$ cat src/rtl/ball_position_if.sv
// Bundles the ball_position per-frame inputs (pause, motion, arena bounds)
// and its committed position / status outputs into one port.
interface ball_position_if #(
    parameter int W = 21
);
    logic                Freeze;
    logic signed [W-1:0] Ball_X_Motion;
    logic signed [W-1:0] Ball_Y_Motion;
    logic signed [W-1:0] Ground_Y;
    logic signed [W-1:0] Ceiling_Y;
    logic signed [W-1:0] Left_X;
    logic signed [W-1:0] Right_X;
    logic signed [W-1:0] Ball_X;
    logic signed [W-1:0] Ball_Y;
    logic                Step_Done;
    logic                Hit_Ground;
    logic                Hit_Ceiling;
    logic                Hit_Left;
    logic                Hit_Right;
    logic                Overrun;

    modport master (
        output Freeze, Ball_X_Motion, Ball_Y_Motion,
               Ground_Y, Ceiling_Y, Left_X, Right_X,
        input  Ball_X, Ball_Y, Step_Done,
               Hit_Ground, Hit_Ceiling, Hit_Left, Hit_Right, Overrun
    );

    modport slave (
        input  Freeze, Ball_X_Motion, Ball_Y_Motion,
               Ground_Y, Ceiling_Y, Left_X, Right_X,
        output Ball_X, Ball_Y, Step_Done,
               Hit_Ground, Hit_Ceiling, Hit_Left, Hit_Right, Overrun
    );
endinterface

$ cat src/rtl/ball_position.sv
// Ball position integrator: once per frame tick it samples the motion words
// and arena bounds, adds the motion to the current position, clamps against
// the arena and commits the result along with wall/ground/ceiling flags.
module ball_position #(
    parameter int W         = 21,
    parameter int BALL_SIZE = 32,
    parameter int INIT_X    = 320,
    parameter int INIT_Y    = 240
) (
    input  logic            Clk,
    input  logic            Reset_n,
    input  logic            frame_clk,
    ball_position_if.slave  bus
);

    typedef enum logic [2:0] {
        IDLE,
        SAMPLE,
        STEP,
        CLAMP,
        COMMIT
    } state_t;

    localparam logic signed [W-1:0] L_SIZE  = W'(BALL_SIZE);
    localparam logic signed [W-1:0] L_INITX = W'(INIT_X);
    localparam logic signed [W-1:0] L_INITY = W'(INIT_Y);

    logic                r_sync1;
    logic                r_sync2;
    logic                r_prev;
    logic [1:0]          r_armCnt;
    logic                w_armed;
    logic                w_tick;

    state_t              r_state;
    logic signed [W-1:0] r_mx;
    logic signed [W-1:0] r_my;
    logic signed [W-1:0] r_left;
    logic signed [W-1:0] r_right;
    logic signed [W-1:0] r_ceil;
    logic signed [W-1:0] r_ground;
    logic signed [W-1:0] r_nx;
    logic signed [W-1:0] r_ny;
    logic signed [W-1:0] r_ballX;
    logic signed [W-1:0] r_ballY;
    logic                r_stepDone;
    logic                r_hitGround;
    logic                r_hitCeiling;
    logic                r_hitLeft;
    logic                r_hitRight;
    logic                r_overrun;

    logic signed [W-1:0] w_nxRight;
    logic signed [W-1:0] w_clampX;
    logic signed [W-1:0] w_clampY;
    logic                w_hitGround;
    logic                w_hitCeiling;
    logic                w_hitLeft;
    logic                w_hitRight;

    // The edge detector stays disarmed until the chain holds two real samples,
    // so a frame_clk that is already high at reset release gives no tick.
    assign w_armed = (r_armCnt == 2'd3);
    assign w_tick  = w_armed & r_sync2 & ~r_prev;

    // Two-flop synchronizer for the vsync-derived strobe plus rising-edge history.
    always_ff @(posedge Clk or negedge Reset_n) begin
        if (!Reset_n) begin
            r_sync1  <= 1'b0;
            r_sync2  <= 1'b0;
            r_prev   <= 1'b0;
            r_armCnt <= 2'd0;
        end else begin
            r_sync1 <= frame_clk;
            r_sync2 <= r_sync1;
            r_prev  <= r_sync2;
            if (r_armCnt != 2'd3) begin
                r_armCnt <= r_armCnt + 2'd1;
            end
        end
    end

    // Clamp the stepped position: X checks left before right, Y checks ground before ceiling.
    always_comb begin
        w_nxRight    = r_nx + L_SIZE;
        w_clampX     = r_nx;
        w_clampY     = r_ny;
        w_hitLeft    = 1'b0;
        w_hitRight   = 1'b0;
        w_hitGround  = 1'b0;
        w_hitCeiling = 1'b0;
        if (r_nx < r_left) begin
            w_clampX  = r_left;
            w_hitLeft = 1'b1;
        end else if (w_nxRight > r_right) begin
            w_clampX   = r_right - L_SIZE;
            w_hitRight = 1'b1;
        end
        if (r_ny > r_ground) begin
            w_clampY    = r_ground;
            w_hitGround = 1'b1;
        end else if (r_ny < r_ceil) begin
            w_clampY     = r_ceil;
            w_hitCeiling = 1'b1;
        end
    end

    // Update sequencer: sample, step, clamp, commit; ticks that arrive mid-update are dropped.
    always_ff @(posedge Clk or negedge Reset_n) begin
        if (!Reset_n) begin
            r_state      <= IDLE;
            r_mx         <= '0;
            r_my         <= '0;
            r_left       <= '0;
            r_right      <= '0;
            r_ceil       <= '0;
            r_ground     <= '0;
            r_nx         <= '0;
            r_ny         <= '0;
            r_ballX      <= L_INITX;
            r_ballY      <= L_INITY;
            r_stepDone   <= 1'b0;
            r_hitGround  <= 1'b0;
            r_hitCeiling <= 1'b0;
            r_hitLeft    <= 1'b0;
            r_hitRight   <= 1'b0;
            r_overrun    <= 1'b0;
        end else begin
            r_stepDone <= 1'b0;
            if (w_tick && (r_state != IDLE)) begin
                r_overrun <= 1'b1;
            end
            case (r_state)
                IDLE: begin
                    if (w_tick && !bus.Freeze) begin
                        r_state <= SAMPLE;
                    end
                end
                SAMPLE: begin
                    r_mx     <= bus.Ball_X_Motion;
                    r_my     <= bus.Ball_Y_Motion;
                    r_left   <= bus.Left_X;
                    r_right  <= bus.Right_X;
                    r_ceil   <= bus.Ceiling_Y;
                    r_ground <= bus.Ground_Y;
                    r_state  <= STEP;
                end
                STEP: begin
                    r_nx    <= r_ballX + r_mx;
                    r_ny    <= r_ballY + r_my;
                    r_state <= CLAMP;
                end
                CLAMP: begin
                    r_ballX      <= w_clampX;
                    r_ballY      <= w_clampY;
                    r_hitLeft    <= w_hitLeft;
                    r_hitRight   <= w_hitRight;
                    r_hitGround  <= w_hitGround;
                    r_hitCeiling <= w_hitCeiling;
                    r_stepDone   <= 1'b1;
                    r_state      <= COMMIT;
                end
                COMMIT: begin
                    r_state <= IDLE;
                end
                default: begin
                    r_state <= IDLE;
                end
            endcase
        end
    end

    assign bus.Ball_X      = r_ballX;
    assign bus.Ball_Y      = r_ballY;
    assign bus.Step_Done   = r_stepDone;
    assign bus.Hit_Ground  = r_hitGround;
    assign bus.Hit_Ceiling = r_hitCeiling;
    assign bus.Hit_Left    = r_hitLeft;
    assign bus.Hit_Right   = r_hitRight;
    assign bus.Overrun     = r_overrun;

endmodule

$ cat src/flat_wrapper.sv
// flat-port wrapper written by rule: the top's interface ports become plain ports
module ball_position_flat 
#(
    parameter int W         = 21,
    parameter int BALL_SIZE = 32,
    parameter int INIT_X    = 320,
    parameter int INIT_Y    = 240
)
  (Clk, Reset_n, frame_clk, bus_Freeze, bus_Ball_X_Motion, bus_Ball_Y_Motion, bus_Ground_Y, bus_Ceiling_Y, bus_Left_X, bus_Right_X, bus_Ball_X, bus_Ball_Y, bus_Step_Done, bus_Hit_Ground, bus_Hit_Ceiling, bus_Hit_Left, bus_Hit_Right, bus_Overrun);
  ball_position_if #(.W(W)) bus_i ();
  input  logic Clk;
  input  logic Reset_n;
  input  logic frame_clk;
  input wire logic [$bits(bus_i.Freeze)-1:0] bus_Freeze;
  input wire logic [$bits(bus_i.Ball_X_Motion)-1:0] bus_Ball_X_Motion;
  input wire logic [$bits(bus_i.Ball_Y_Motion)-1:0] bus_Ball_Y_Motion;
  input wire logic [$bits(bus_i.Ground_Y)-1:0] bus_Ground_Y;
  input wire logic [$bits(bus_i.Ceiling_Y)-1:0] bus_Ceiling_Y;
  input wire logic [$bits(bus_i.Left_X)-1:0] bus_Left_X;
  input wire logic [$bits(bus_i.Right_X)-1:0] bus_Right_X;
  output wire logic [$bits(bus_i.Ball_X)-1:0] bus_Ball_X;
  output wire logic [$bits(bus_i.Ball_Y)-1:0] bus_Ball_Y;
  output wire logic [$bits(bus_i.Step_Done)-1:0] bus_Step_Done;
  output wire logic [$bits(bus_i.Hit_Ground)-1:0] bus_Hit_Ground;
  output wire logic [$bits(bus_i.Hit_Ceiling)-1:0] bus_Hit_Ceiling;
  output wire logic [$bits(bus_i.Hit_Left)-1:0] bus_Hit_Left;
  output wire logic [$bits(bus_i.Hit_Right)-1:0] bus_Hit_Right;
  output wire logic [$bits(bus_i.Overrun)-1:0] bus_Overrun;
  assign bus_i.Freeze = bus_Freeze;
  assign bus_i.Ball_X_Motion = bus_Ball_X_Motion;
  assign bus_i.Ball_Y_Motion = bus_Ball_Y_Motion;
  assign bus_i.Ground_Y = bus_Ground_Y;
  assign bus_i.Ceiling_Y = bus_Ceiling_Y;
  assign bus_i.Left_X = bus_Left_X;
  assign bus_i.Right_X = bus_Right_X;
  assign bus_Ball_X = bus_i.Ball_X;
  assign bus_Ball_Y = bus_i.Ball_Y;
  assign bus_Step_Done = bus_i.Step_Done;
  assign bus_Hit_Ground = bus_i.Hit_Ground;
  assign bus_Hit_Ceiling = bus_i.Hit_Ceiling;
  assign bus_Hit_Left = bus_i.Hit_Left;
  assign bus_Hit_Right = bus_i.Hit_Right;
  assign bus_Overrun = bus_i.Overrun;
  ball_position #(.W(W), .BALL_SIZE(BALL_SIZE), .INIT_X(INIT_X), .INIT_Y(INIT_Y)) u_core (.Clk(Clk), .Reset_n(Reset_n), .frame_clk(frame_clk), .bus(bus_i));
endmodule
$ cat config.mk
export PLATFORM = asap7
export DESIGN_NAME = ball_position_flat
export DESIGN_NICKNAME = d
export VERILOG_FILES = /design/src/rtl/ball_position_if.sv /design/src/rtl/ball_position.sv /design/src/flat_wrapper.sv
export SDC_FILE = /design/constraint.sdc
export NUM_CORES = 1
export LEC_CHECK = 0
export BUFFER_PORTS_ARGS = -buffer_cell BUFx2_ASAP7_75t_R
export CAP_MARGIN = 20
export CORE_MARGIN = 3
export CORE_UTILIZATION = 60
export CORNER = BC
export CTS_CLUSTER_SIZE = 20
export DETAILED_ROUTE_END_ITERATION = 12
export GPL_ROUTABILITY_DRIVEN = 0
export PLACE_DENSITY = 0.83
export SLEW_MARGIN = 20
export SYNTH_ARGS = -nofsm -noshare
export SYNTH_HDL_FRONTEND = slang
export SYNTH_SLANG_ARGS = --single-unit
$ cat constraint.sdc
# times in ps, capacitances in fF
create_clock -name Clk -period 450 [get_ports Clk]
set_input_delay 90 -clock Clk [delete_from_list [all_inputs] [get_ports Clk]]
set_output_delay 90 -clock Clk [all_outputs]
set_load 5 [all_outputs]
==> metrics.md, run 1 <==
| Metric | Value |
|---|---|
| Final Critical Period | `414 ps` |
| Crit. End Element | `flip-flop` |
| Clock network power share | `0.099` |
| Post-synth cell types | `47` |
| Clock sink count | `224` |
| P_sw | `2920 uW` |
| M4 wire len | `727 um` |
| Die footprint | `631 um2` |
| # resized after CTS | `0` |
| Post-synth top cells | `DFFASRHQNx1 (224), AO21x1 (178), INVx1 (177)` |
| Post-Synthesis Cells | `1569` |
| Critical-path maximum fanout | `22` |
| Yosys top cell area share | `0.387` |
| # DRC | `0` |
| Initial Utilization | `0.617` |
| Root Buffer | `BUFx4` |
| Setup Skew | `6.02 ps` |
| Grt total ovfl | `0` |
| Vias in the first global route | `14200` |
| Crit path DAT | `481 ps` |
| Most Used Layer, Global Route | `M2` |
| Setup TNS | `0 ps` |
| Post-CTS Setup Bufs | `0` |
| Core ar. | `355 um2` |
| Switching Share | `0.410` |
| Synthesis-stage register bit count | `224` |
| TritonCTS clock tree | `done` |
| Ant. Diodes | `0` |
| Vias per cell | `7.79` |
| First-pass GRT wire length | `7720 um` |
| R2R setup slack | `36 ps` |
| Outcome | `complete, no violations` |
| Worst Setup Path Type | `reg2reg` |
| Pin count of the biggest net entering global routing | `105` |
| H-tree depth | `1` |
| Max clock buf depth | `3` |
| Global Route Usage Sum | `0.0925` |
| Cell Pwr Density | `28700 nW/um2` |
| Most frequent cell after synthesis | `DFFASRHQNx1` |
| Top post-synthesis cells by area | `DFFASRHQNx1 (39%), AO21x1 (7.1%), XNOR2x2 (5.9%), AND2x2 (4.2%), OA21x2 (3.9%)` |
| Clk slew on worst S/H paths | `12 ps` |
| Drt wl/cell | `2.45 um` |
| Synth warn | `1` |
| Fmax | `2420 MHz` |
| M3 wire len | `2490 um` |
| Antenna viol nets, final | `0` |
| Drt total wl | `5100 um` |
| Avg Cell Area, Syn | `0.140 um2` |
| Yosys top cell by area | `DFFASRHQNx1` |
| Dominant synthesized flop cell | `DFFASRHQNx1` |
| Final critical-path share of the clock period | `0.920` |
| M3 Use GR | `0.187` |
| Final Slew Violations | `0` |
| Fraction of registers with async set/reset | `1.00` |
| M2 Routed Length | `1660 um` |
| DP Cell Count | `2030` |
| Leakage | `0.131 uW` |
| DR pass1 iterations | `4` |
| Worst Max-Slew Pin Slew | `238 ps` |
| Max cap viols | `0` |
| Area grow syn2layout | `13.1%` |
| Flop pwr share | `0.262` |
| Fraction of layout cells with a size suffix above 1 | `0.382` |
| Mapped cell area | `219 um2` |
| Placed inst area | `240 um2` |
| Relative slew slack | `0.255` |
| Row count | `69` |
| CP max stage cell | `DFFASRHQNx1` |
| CP Data Required Time | `517 ps` |
| R2R Path End | `u_core.bus.Ball_X[1]` |
| Smallest hold slack | `12.7 ps` |
| Worst skew pair latency | `77 ps` |
| Final Non-Filler Cells | `2079` |
| CTS Buf Count | `28` |
| Worst hold path class | `in2reg` |
| RSZ-0062 raised after global routing | `false` |
| R2R depth | `11` |
| Hold buffers post-CTS | `0` |
| Final-report hold violation count | `0` |
| GR Util M2 | `0.204` |
| Filler cells | `1837` |
| Ports | `178` |
| Die Y | `25.1 um` |
| RR Startpoint | `u_core.r_nx[6]` |
| CP startpoint | `u_core.r_nx[6]` |
| Startpoint types | `flip-flop` |
| CP endpoint | `u_core.bus.Ball_X[1]` |
| I/O Buffers | `177` |
| Max VDD drop | `8520 uV` |
| Register area share after synthesis | `0.387` |
| Fin area | `248 um2` |
| GR Layer Usage M4 | `0.0335` |
| DR iter-0 viols | `533` |
| Vias post-DR | `16200` |
| Peak per-stage delay on the critical path | `60 ps` |
| CP cell instances | `OR4x2 > OR4x2 > OR3x2 > AO21x1 > AO22x1 > AOI211x1 > OA21x2 > NOR2x1 > BUFx3 > OA21x2 > AO221x2` |
| Combinational power share | `0.639` |
| Setup-failing EPs final | `0` |
| Int Pwr | `4200 uW` |
| Die W | `25.1 um` |
| DP HPWL | `3840 um` |
| Nets | `2054` |
layout make-up:
class                   count  area (um2)  area share
well taps                 138        4.02      0.0162
clock inverters             1       0.102    0.000412
repair buffers            192        14.4      0.0582
flip-flops and latches    224        84.9       0.342
inverters                 177        7.76      0.0313
tie cells                 224        9.80      0.0395
multi-input cells        1075         119       0.482
clock buffers              48        7.54      0.0304
cells by family after synthesis:
family          after synthesis  share of synthesized area
compound gates              490                      0.255
xor+xnor                    127                     0.0930
fa+ha+maj                    36                     0.0222
buf+inv                     269                     0.0686
flops                       224                      0.387
other cells                   1                   0.000200
simple gates                422                      0.173
worst min-delay path by stage:
stage	startpoint	endpoint	slack, ps	cells past startpoint
2_1_floorplan	u_core.r_sync1	u_core.r_sync2	31	1
3_3_place_gp	u_core.r_sync2	u_core.r_prev	34	1
3_5_place_dp	u_core.r_sync2	u_core.r_prev	35	1
4_1_cts	frame_clk	u_core.r_sync1	9	1
5_1_grt	frame_clk	u_core.r_sync1	6	1
6_report	frame_clk	u_core.r_sync1	13	1
sequential cells by signal, indices dropped and copies added (netlist names), 2 cells and up:
name / count
u_core.r_mx: 21
u_core.r_armCnt: 2
u_core.r_nx: 21
u_core.r_ny: 21
u_core.r_right: 21
u_core.r_ground: 21
u_core.r_left: 21
u_core.r_my: 21
u_core.r_ceil: 21
u_core.bus.Ball_Y: 21
u_core.r_state: 3
u_core.bus.Ball_X: 21
layout by cell type (no fill, tap or decap), drive strengths merged, types with 5 or more instances in the layout:
cell       count
MAJ           34
OAI21         34
NAND2         74
AOI22         11
INV          178
XNOR2         82
OR4           20
AO211          5
AO222          5
TIEHI        224
XOR2          45
AO221         36
OR3           56
AO22          18
AND4          10
AO21         178
OA211         59
OA21          83
AOI21         11
AND3          36
OR2           28
AND2         106
OA22          26
OA222          5
DFFASRHQN    224
NOR2          82
BUF          240
power by group through the flow:
stage	sequential (uW)	clock, uW	combinational [uW]
2_1_floorplan	1700	0	4230
3_3_place_gp	1860	0	4460
3_5_place_dp	1870	0	4500
4_1_cts	1860	705	4520
5_1_grt	1890	731	4700
6_report	1870	702	4550
critical path, delay by kind of cell, from the launching register on:
family	cells	cell delay (ps)
buffers and inverters	1	27
and+or+nand+nor	4	157
DFF	1	60
AOI/OAI and AO/OA	6	144
metrics by stage:
| step | setup slack [ps] | util | total power (uW) |
|---|---|---|---|
| 5_1_grt | 30.8 | 0.698 | 7330 |
| 6_report | 36.0 | 0.698 | 7120 |
| 3_3_place_gp | 56.8 | 0.677 | 6320 |
| 2_1_floorplan | 104 | - | 5930 |
| 3_5_place_dp | 50.4 | 0.677 | 6370 |
| 4_1_cts | 47.8 | 0.698 | 7080 |
metal layers:
metal  part of all wire  vias to the layer above
M1                    -                     5874
M5                0.044                        2
M2                 0.33                     8907
M3                 0.49                     1244
M7                    0                        -
M4                 0.14                      164
M6                    0                        0
(Power assumes the default switching activity.)
==> run 2, diff against run 1 <==
Settings changed: CORE_ASPECT_RATIO set to 0.9, CTS_CLUSTER_SIZE 20 to unset.
==> run 2 against run 1 <==
Non-clock buffer count increased by 3. Critical path type unchanged. Final area about the same. Combinational power about the same. Clock skew increased by 1.1 ps. Clock power decreased by 2%. Total power decreased by 0.17%. Largest power group unchanged. Register-to-register slack got worse by 5 ps. First-iteration DRC count decreased by 9.4%.
==> metrics.md, run 2 (synthesized netlist as in run 1, its figures left out) <==
| Metric | Value |
|---|---|
| Crit. End Element | `flip-flop` |
| Area of the multi-input gates | `119 um2 (unchanged)` |
| Max clock buf depth | `3 (unchanged)` |
| Worst skew pair latency | `78 ps (about the same)` |
| Die footprint | `631 um2 (about the same)` |
| Core ar. | `358 um2 (+0.80%)` |
| DP Cell Count | `2027 (-0.15%)` |
| Row count | `66 (-4.3%)` |
| Final Non-Filler Cells | `2075 (-0.19%)` |
| Worst Setup Path Type | `reg2reg` |
| FF+latch area | `84.9 um2 (unchanged)` |
| # resized after CTS | `0 (unchanged)` |
| Setup TNS | `0 ps (unchanged)` |
| Cell Pwr Density | `28700 nW/um2 (-0.13%)` |
| CP Data Required Time | `520 ps (+3 ps)` |
| Worst Max-Slew Pin Slew | `231 ps (-7.02 ps)` |
| CP cell instances | `OR4x2 > OR4x2 > OR3x2 > AO21x1 > AO22x1 > AOI211x1 > OA21x2 > NOR2x1 > BUFx3 > OA21x2 > AO221x2` |
| DR iter-0 viols | `483 (-9.4%)` |
| Relative slew slack | `0.277 (+0.0219)` |
| Initial Utilization | `0.612 (-0.00490)` |
| Filler cells | `1855 (+0.98%)` |
| Crit path DAT | `489 ps (+8 ps)` |
| R2R setup slack | `31 ps (-5 ps)` |
| Startpoint types | `flip-flop` |
| Vias in the first global route | `14400 (+1.3%)` |
| Pin count of the biggest net entering global routing | `97 (-7.6%)` |
| Die W | `26.1 um (+4.1%)` |
| Drt wl/cell | `2.49 um (+1.7%)` |
| Most frequent cells in the layout | `DFFASRHQNx1 (224), TIEHIx1 (224), BUFx2 (184), AO21x1 (178), INVx1 (176)` |
| Vias post-DR | `16200 (-0.056%)` |
| Critical-path maximum fanout | `22 (unchanged)` |
| TritonCTS clock tree | `done` |
| Final-report hold violation count | `0 (unchanged)` |
| Final core occ | `0.692 (-0.00579)` |
| I/O Buffers | `177 (unchanged)` |
| Peak per-stage delay on the critical path | `62 ps (about the same)` |
| Leakage | `0.131 uW (about the same)` |
| Drt total wl | `5180 um (+1.5%)` |
| H-tree depth | `1 (unchanged)` |
| Setup-failing EPs final | `0 (unchanged)` |
| Grt total ovfl | `0 (unchanged)` |
| First-pass GRT wire length | `7880 um (+2.1%)` |
| Max cap viols | `0 (unchanged)` |
| Final critical-path share of the clock period | `0.931 (+0.0111)` |
| Antenna viol nets, final | `0 (unchanged)` |
| Fraction of layout cells with a size suffix above 1 | `0.382 (+0.000636)` |
| # DRC | `0 (unchanged)` |
| CP max stage cell | `DFFASRHQNx1` |
| Clk slew on worst S/H paths | `13 ps (about the same)` |
| Die Y | `24.1 um (-3.9%)` |
| Hold buffers post-CTS | `0 (unchanged)` |
| Outcome | `complete, no violations` |
| Global Route Usage Sum | `0.0953 (+0.00286)` |
| Area grow syn2layout | `13.0% (about the same)` |
| DP HPWL | `3900 um (+1.4%)` |
| Nets | `2056 (+0.097%)` |
| Ant. Diodes | `0 (unchanged)` |
| RSZ-0062 raised after global routing | `false` |
| Setup Skew | `7.17 ps (+1.15 ps)` |
| Vias per cell | `7.80 (+0.14%)` |
| DR pass1 iterations | `4 (unchanged)` |
| Worst hold path class | `in2reg` |
| Ports | `178 (unchanged)` |
| Final Critical Period | `419 ps (+4.97 ps)` |
| Root Buffer | `BUFx4` |
| Max VDD drop | `9940 uV (+17%)` |
| Fmax | `2390 MHz (-1.2%)` |
| Post-CTS Setup Bufs | `0 (unchanged)` |
| Clock sink count | `224 (unchanged)` |
| CTS Buf Count | `27 (-3.6%)` |
| Final Slew Violations | `0 (unchanged)` |
## run 2: cell count changes in the layout (fill, tap and decap cells not counted)
cell,before,now
BUFx3,12,15
BUFx8,34,31
BUFx12,3,4
INVx6,0,1
## run 2: worst paths after layout
path / startpoint / end / depth (start not counted)
max: u_core.r_nx[6] / u_core.bus.Ball_X[1] / 11
max in group asynchronous: Reset_n / u_core.r_my[4] / 2
min reg2reg: u_core.r_sync2 / u_core.r_prev / 1
min: frame_clk / u_core.r_sync1 / 1
min in group asynchronous: Reset_n / u_core.r_left[17] / 1
max reg2reg: u_core.r_nx[6] / u_core.bus.Ball_X[1] / 11
## run 2: final cells by class
cell class	count	area share
Sequential cell	224	0.343
Tap cell	132	0.0155
Tie cell	224	0.0395
Timing Repair Buffer	195	0.0592
Clock inverter	2	0.000882
Inverter	177	0.0313
Clock buffer	46	0.0292
Multi-Input combinational cell	1075	0.482
## run 2: report_power, final
group,switching [uW],internal (uW)
sequential,561,1300
combinational,2080,2470
clock,278,412
total,2920,4180
## run 2: critical path: cells and delay by family (launching register included)
kind	cells	cell delay (ps)
AO/OA/AOI/OAI	6	145
buffers and inverters	1	25
flip-flops	1	62
AND/OR/NAND/NOR	4	155
## run 2: per-stage QoR
step	worst slack (ps)	instance area, um2	hold WS, ps	total power [uW]
after detailed placement	53.1	240	35.1	6380
after CTS	46.0	248	8.17	7080
after global placement	56.0	240	35.0	6320
after floorplan	104	229	30.8	5930
after global routing	28.5	248	5.00	7330
final	31.0	248	12.1	7100
## run 2: routing by layer
| metal | routed length, um | track usage | up-vias |
|---|---|---|---|
| M7 | 2 | 0 | - |
| M5 | 207 | 0.0215 | 2 |
| M2 | 1760 | 0.226 | 8815 |
| M1 | - | - | 5879 |
| M6 | 0 | 0 | 2 |
| M3 | 2400 | 0.183 | 1311 |
| M4 | 807 | 0.0357 | 173 |
==> run 3, diff against run 2 <==
Settings changed: CAP_MARGIN 20 to 25, CORE_UTILIZATION 60 to 54, PLACE_DENSITY 0.83 to 0.79.
Clock period 450 ps to 358 ps, I/O delays scaled along.
==> run 3 against run 2 <==
Die area grew 8.4%. Clock skew fell by 0.15 ps. Sequential cell count did not move. Final area grew 1.1%. Worst setup slack worse by 23 ps. Combinational power rose by 30%. Sequential share of layout area fell by 0.38 points. Highest routed layer is now M6.
==> metrics.md, run 3 (synthesized netlist as in run 1, its figures left out) <==
| Metric | Value |
|---|---|
| Worst Max-Slew Pin Slew | `269 ps (+37.1 ps)` |
| Final Slew Violations | `0 (unchanged)` |
| Outcome | `complete, no violations` |
| Leakage | `0.133 uW (+1.9%)` |
| M4 wire len | `779 um (-3.5%)` |
| FF+latch area | `84.9 um2 (unchanged)` |
| Ant. Diodes | `0 (unchanged)` |
| Worst skew pair latency | `76 ps (about the same)` |
| Max VDD drop | `13400 uV (+35%)` |
| Global Route Usage Sum | `0.0901 (-0.00523)` |
| M2 Routed Length | `1880 um (+7.1%)` |
| DR pass1 iterations | `4 (unchanged)` |
| Setup WS post-layout | `7.62 ps (-23.4 ps)` |
| Core ar. | `394 um2 (+10%)` |
| DP HPWL | `4110 um (+5.5%)` |
| Crit. End Element | `flip-flop` |
| Post-CTS Setup Bufs | `0 (unchanged)` |
| DR iter-0 viols | `438 (-9.3%)` |
| DP Cell Count | `2069 (+2.1%)` |
| TritonCTS clock tree | `done` |
| Area of the multi-input gates | `119 um2 (unchanged)` |
| Vias per cell | `7.76 (-0.52%)` |
| Area grow syn2layout | `14.3%` |
| Switching Share | `0.411 (about the same)` |
| M3 wire len | `2420 um (+1.0%)` |
| CTS Buf Count | `27 (unchanged)` |
| Most frequent cells in the layout | `DFFASRHQNx1 (224), TIEHIx1 (224), BUFx2 (184), AO21x1 (178), INVx1 (176)` |
| Initial Utilization | `0.556 (-0.0565)` |
| Row count | `69 (+4.5%)` |
| Fin area | `251 um2 (+1.1%)` |
| Worst hold path class | `in2reg` |
| Fraction of layout cells with a size suffix above 1 | `0.392 (+0.0100)` |
| First-pass GRT wire length | `8040 um (+2.0%)` |
| Die Y | `25.1 um (+4.1%)` |
| Vias in the first global route | `14500 (+0.81%)` |
| Critical-path maximum fanout | `20 (-9.1%)` |
| I/O Buffers | `177 (unchanged)` |
| Die footprint | `684 um2 (+8.4%)` |
| Final Critical Period | `350 ps (-68.6 ps)` |
| Cell Pwr Density | `35800 nW/um2 (+25%)` |
| Final critical-path share of the clock period | `0.979 (+0.0476)` |
| Placed inst area | `244 um2 (+1.5%)` |
| Drt wl/cell | `2.52 um (+0.88%)` |
| Fmax | `2850 MHz (+20%)` |
| Combinational power share | `0.657 (+0.016)` |
| Crit path DAT | `409 ps (-80 ps)` |
| H-tree depth | `1 (unchanged)` |
| Ports | `178 (unchanged)` |
| Setup TNS | `0 ps (unchanged)` |
| RSZ-0062 raised after global routing | `false` |
| Final Non-Filler Cells | `2113 (+1.8%)` |
| Setup Skew | `7.02 ps (-0.153 ps)` |
| CP Data Required Time | `417 ps (-103 ps)` |
| Relative slew slack | `0.161 (-0.116)` |
| Nets | `2093 (+1.8%)` |
| Filler cells | `2066 (+11%)` |
| Antenna viol nets, final | `0 (unchanged)` |
| Die W | `27.2 um (+4.2%)` |
| # DRC | `0 (unchanged)` |
| Max clock buf depth | `3 (unchanged)` |
| Vias post-DR | `16400 (+1.3%)` |
| Drt total wl | `5320 um (+2.7%)` |
| Clock network power share | `0.088 (-0.009)` |
| Worst Setup Path Type | `reg2reg` |
| Clk slew on worst S/H paths | `13 ps (about the same)` |
| Smallest hold slack | `7.28 ps (-4.86 ps)` |
| DP Worst Slack | `18.2 ps (-34.8 ps)` |
| Int Pwr | `5280 uW (+26%)` |
| Root Buffer | `BUFx4` |
| P_sw | `3690 uW (+26%)` |
| Pin count of the biggest net entering global routing | `69 (-29%)` |
| Clock sink count | `224 (unchanged)` |
| Startpoint types | `flip-flop` |
| Setup-failing EPs final | `0 (unchanged)` |
| Grt total ovfl | `0 (unchanged)` |
| Max cap viols | `0 (unchanged)` |
| Final-report hold violation count | `0 (unchanged)` |
| Flop pwr share | `0.255 (-0.007)` |
==> run 3: changes by cell type in the layout (fill, tap and decap cells not counted) <==
cell,delta
BUFx12,-2
BUFx4,-1
BUFx4f,+1
INVx3,+2
BUFx8,-2
INVx5,-1
BUFx6f,+6
INVx6,-1
BUFx3,+30
==> run 3: cell type report <==
| type | instances | area share |
|---|---|---|
| clock buffers | 41 | 0.0254 |
| clock inverters | 2 | 0.000582 |
| inverters | 177 | 0.0309 |
| multi-input cells | 1075 | 0.476 |
| flip-flops and latches | 224 | 0.339 |
| well taps | 138 | 0.0161 |
| tie cells | 224 | 0.0391 |
| repair buffers | 232 | 0.0729 |
==> run 3: worst paths after layout <==
check / from / end / slack [ps] / cells past startpoint
max: u_core.r_nx[15] / u_core.bus.Ball_X[2] / 8 / 11
min reg2reg: u_core.r_sync1 / u_core.r_sync2 / 29 / 1
min: bus_Ground_Y[6] / u_core.r_ground[6] / 7 / 2
max reg2reg: u_core.r_nx[15] / u_core.bus.Ball_X[2] / 8 / 11
min in group asynchronous: Reset_n / u_core.r_left[13] / 13 / 1
max in group asynchronous: Reset_n / u_core.r_left[1] / 233 / 2
==> run 3: critical path: stages (launching register included) <==
cell and delay, ps:
DFFASRHQNx1 43, OR4x1 36, OR4x2 43, OR3x2 36, XNOR2x1 19, OA21x2 18, OR3x1 20, XOR2x2 27
BUFx3 24, OR3x1 19, OA21x2 15, AO221x2 20
==> run 3: repair_timing <==
item,in CTS,in global routing
gates resized for setup,0,0
hold buffers,1,0
hold endpoints to repair,1,0
==> run 3: through the flow <==
stage	utilization	power, uW
floorplan	-	7460
global placement	0.619	8080
detailed placement	0.619	8140
CTS	0.636	8940
global route	0.636	9250
finish	0.636	8970
==> run 3: power groups by stage <==
stage	clock network [uW]	logic (uW)	registers (uW)
6_report	789	5900	2290
5_1_grt	828	6100	2320
4_1_cts	794	5870	2280
3_5_place_dp	0	5850	2290
3_3_place_gp	0	5790	2280
2_1_floorplan	0	5320	2140
==> run 3: metal layers <==
layer / track usage / vias to the layer above / share of wire
M1: - / 5947 / -
M2: 0.215 / 8976 / 0.35
M3: 0.170 / 1267 / 0.46
M4: 0.0330 / 195 / 0.15
M5: 0.0233 / 7 / 0.043
M6: 0 / 0 / 0.00056
M7: 0 / - / 0
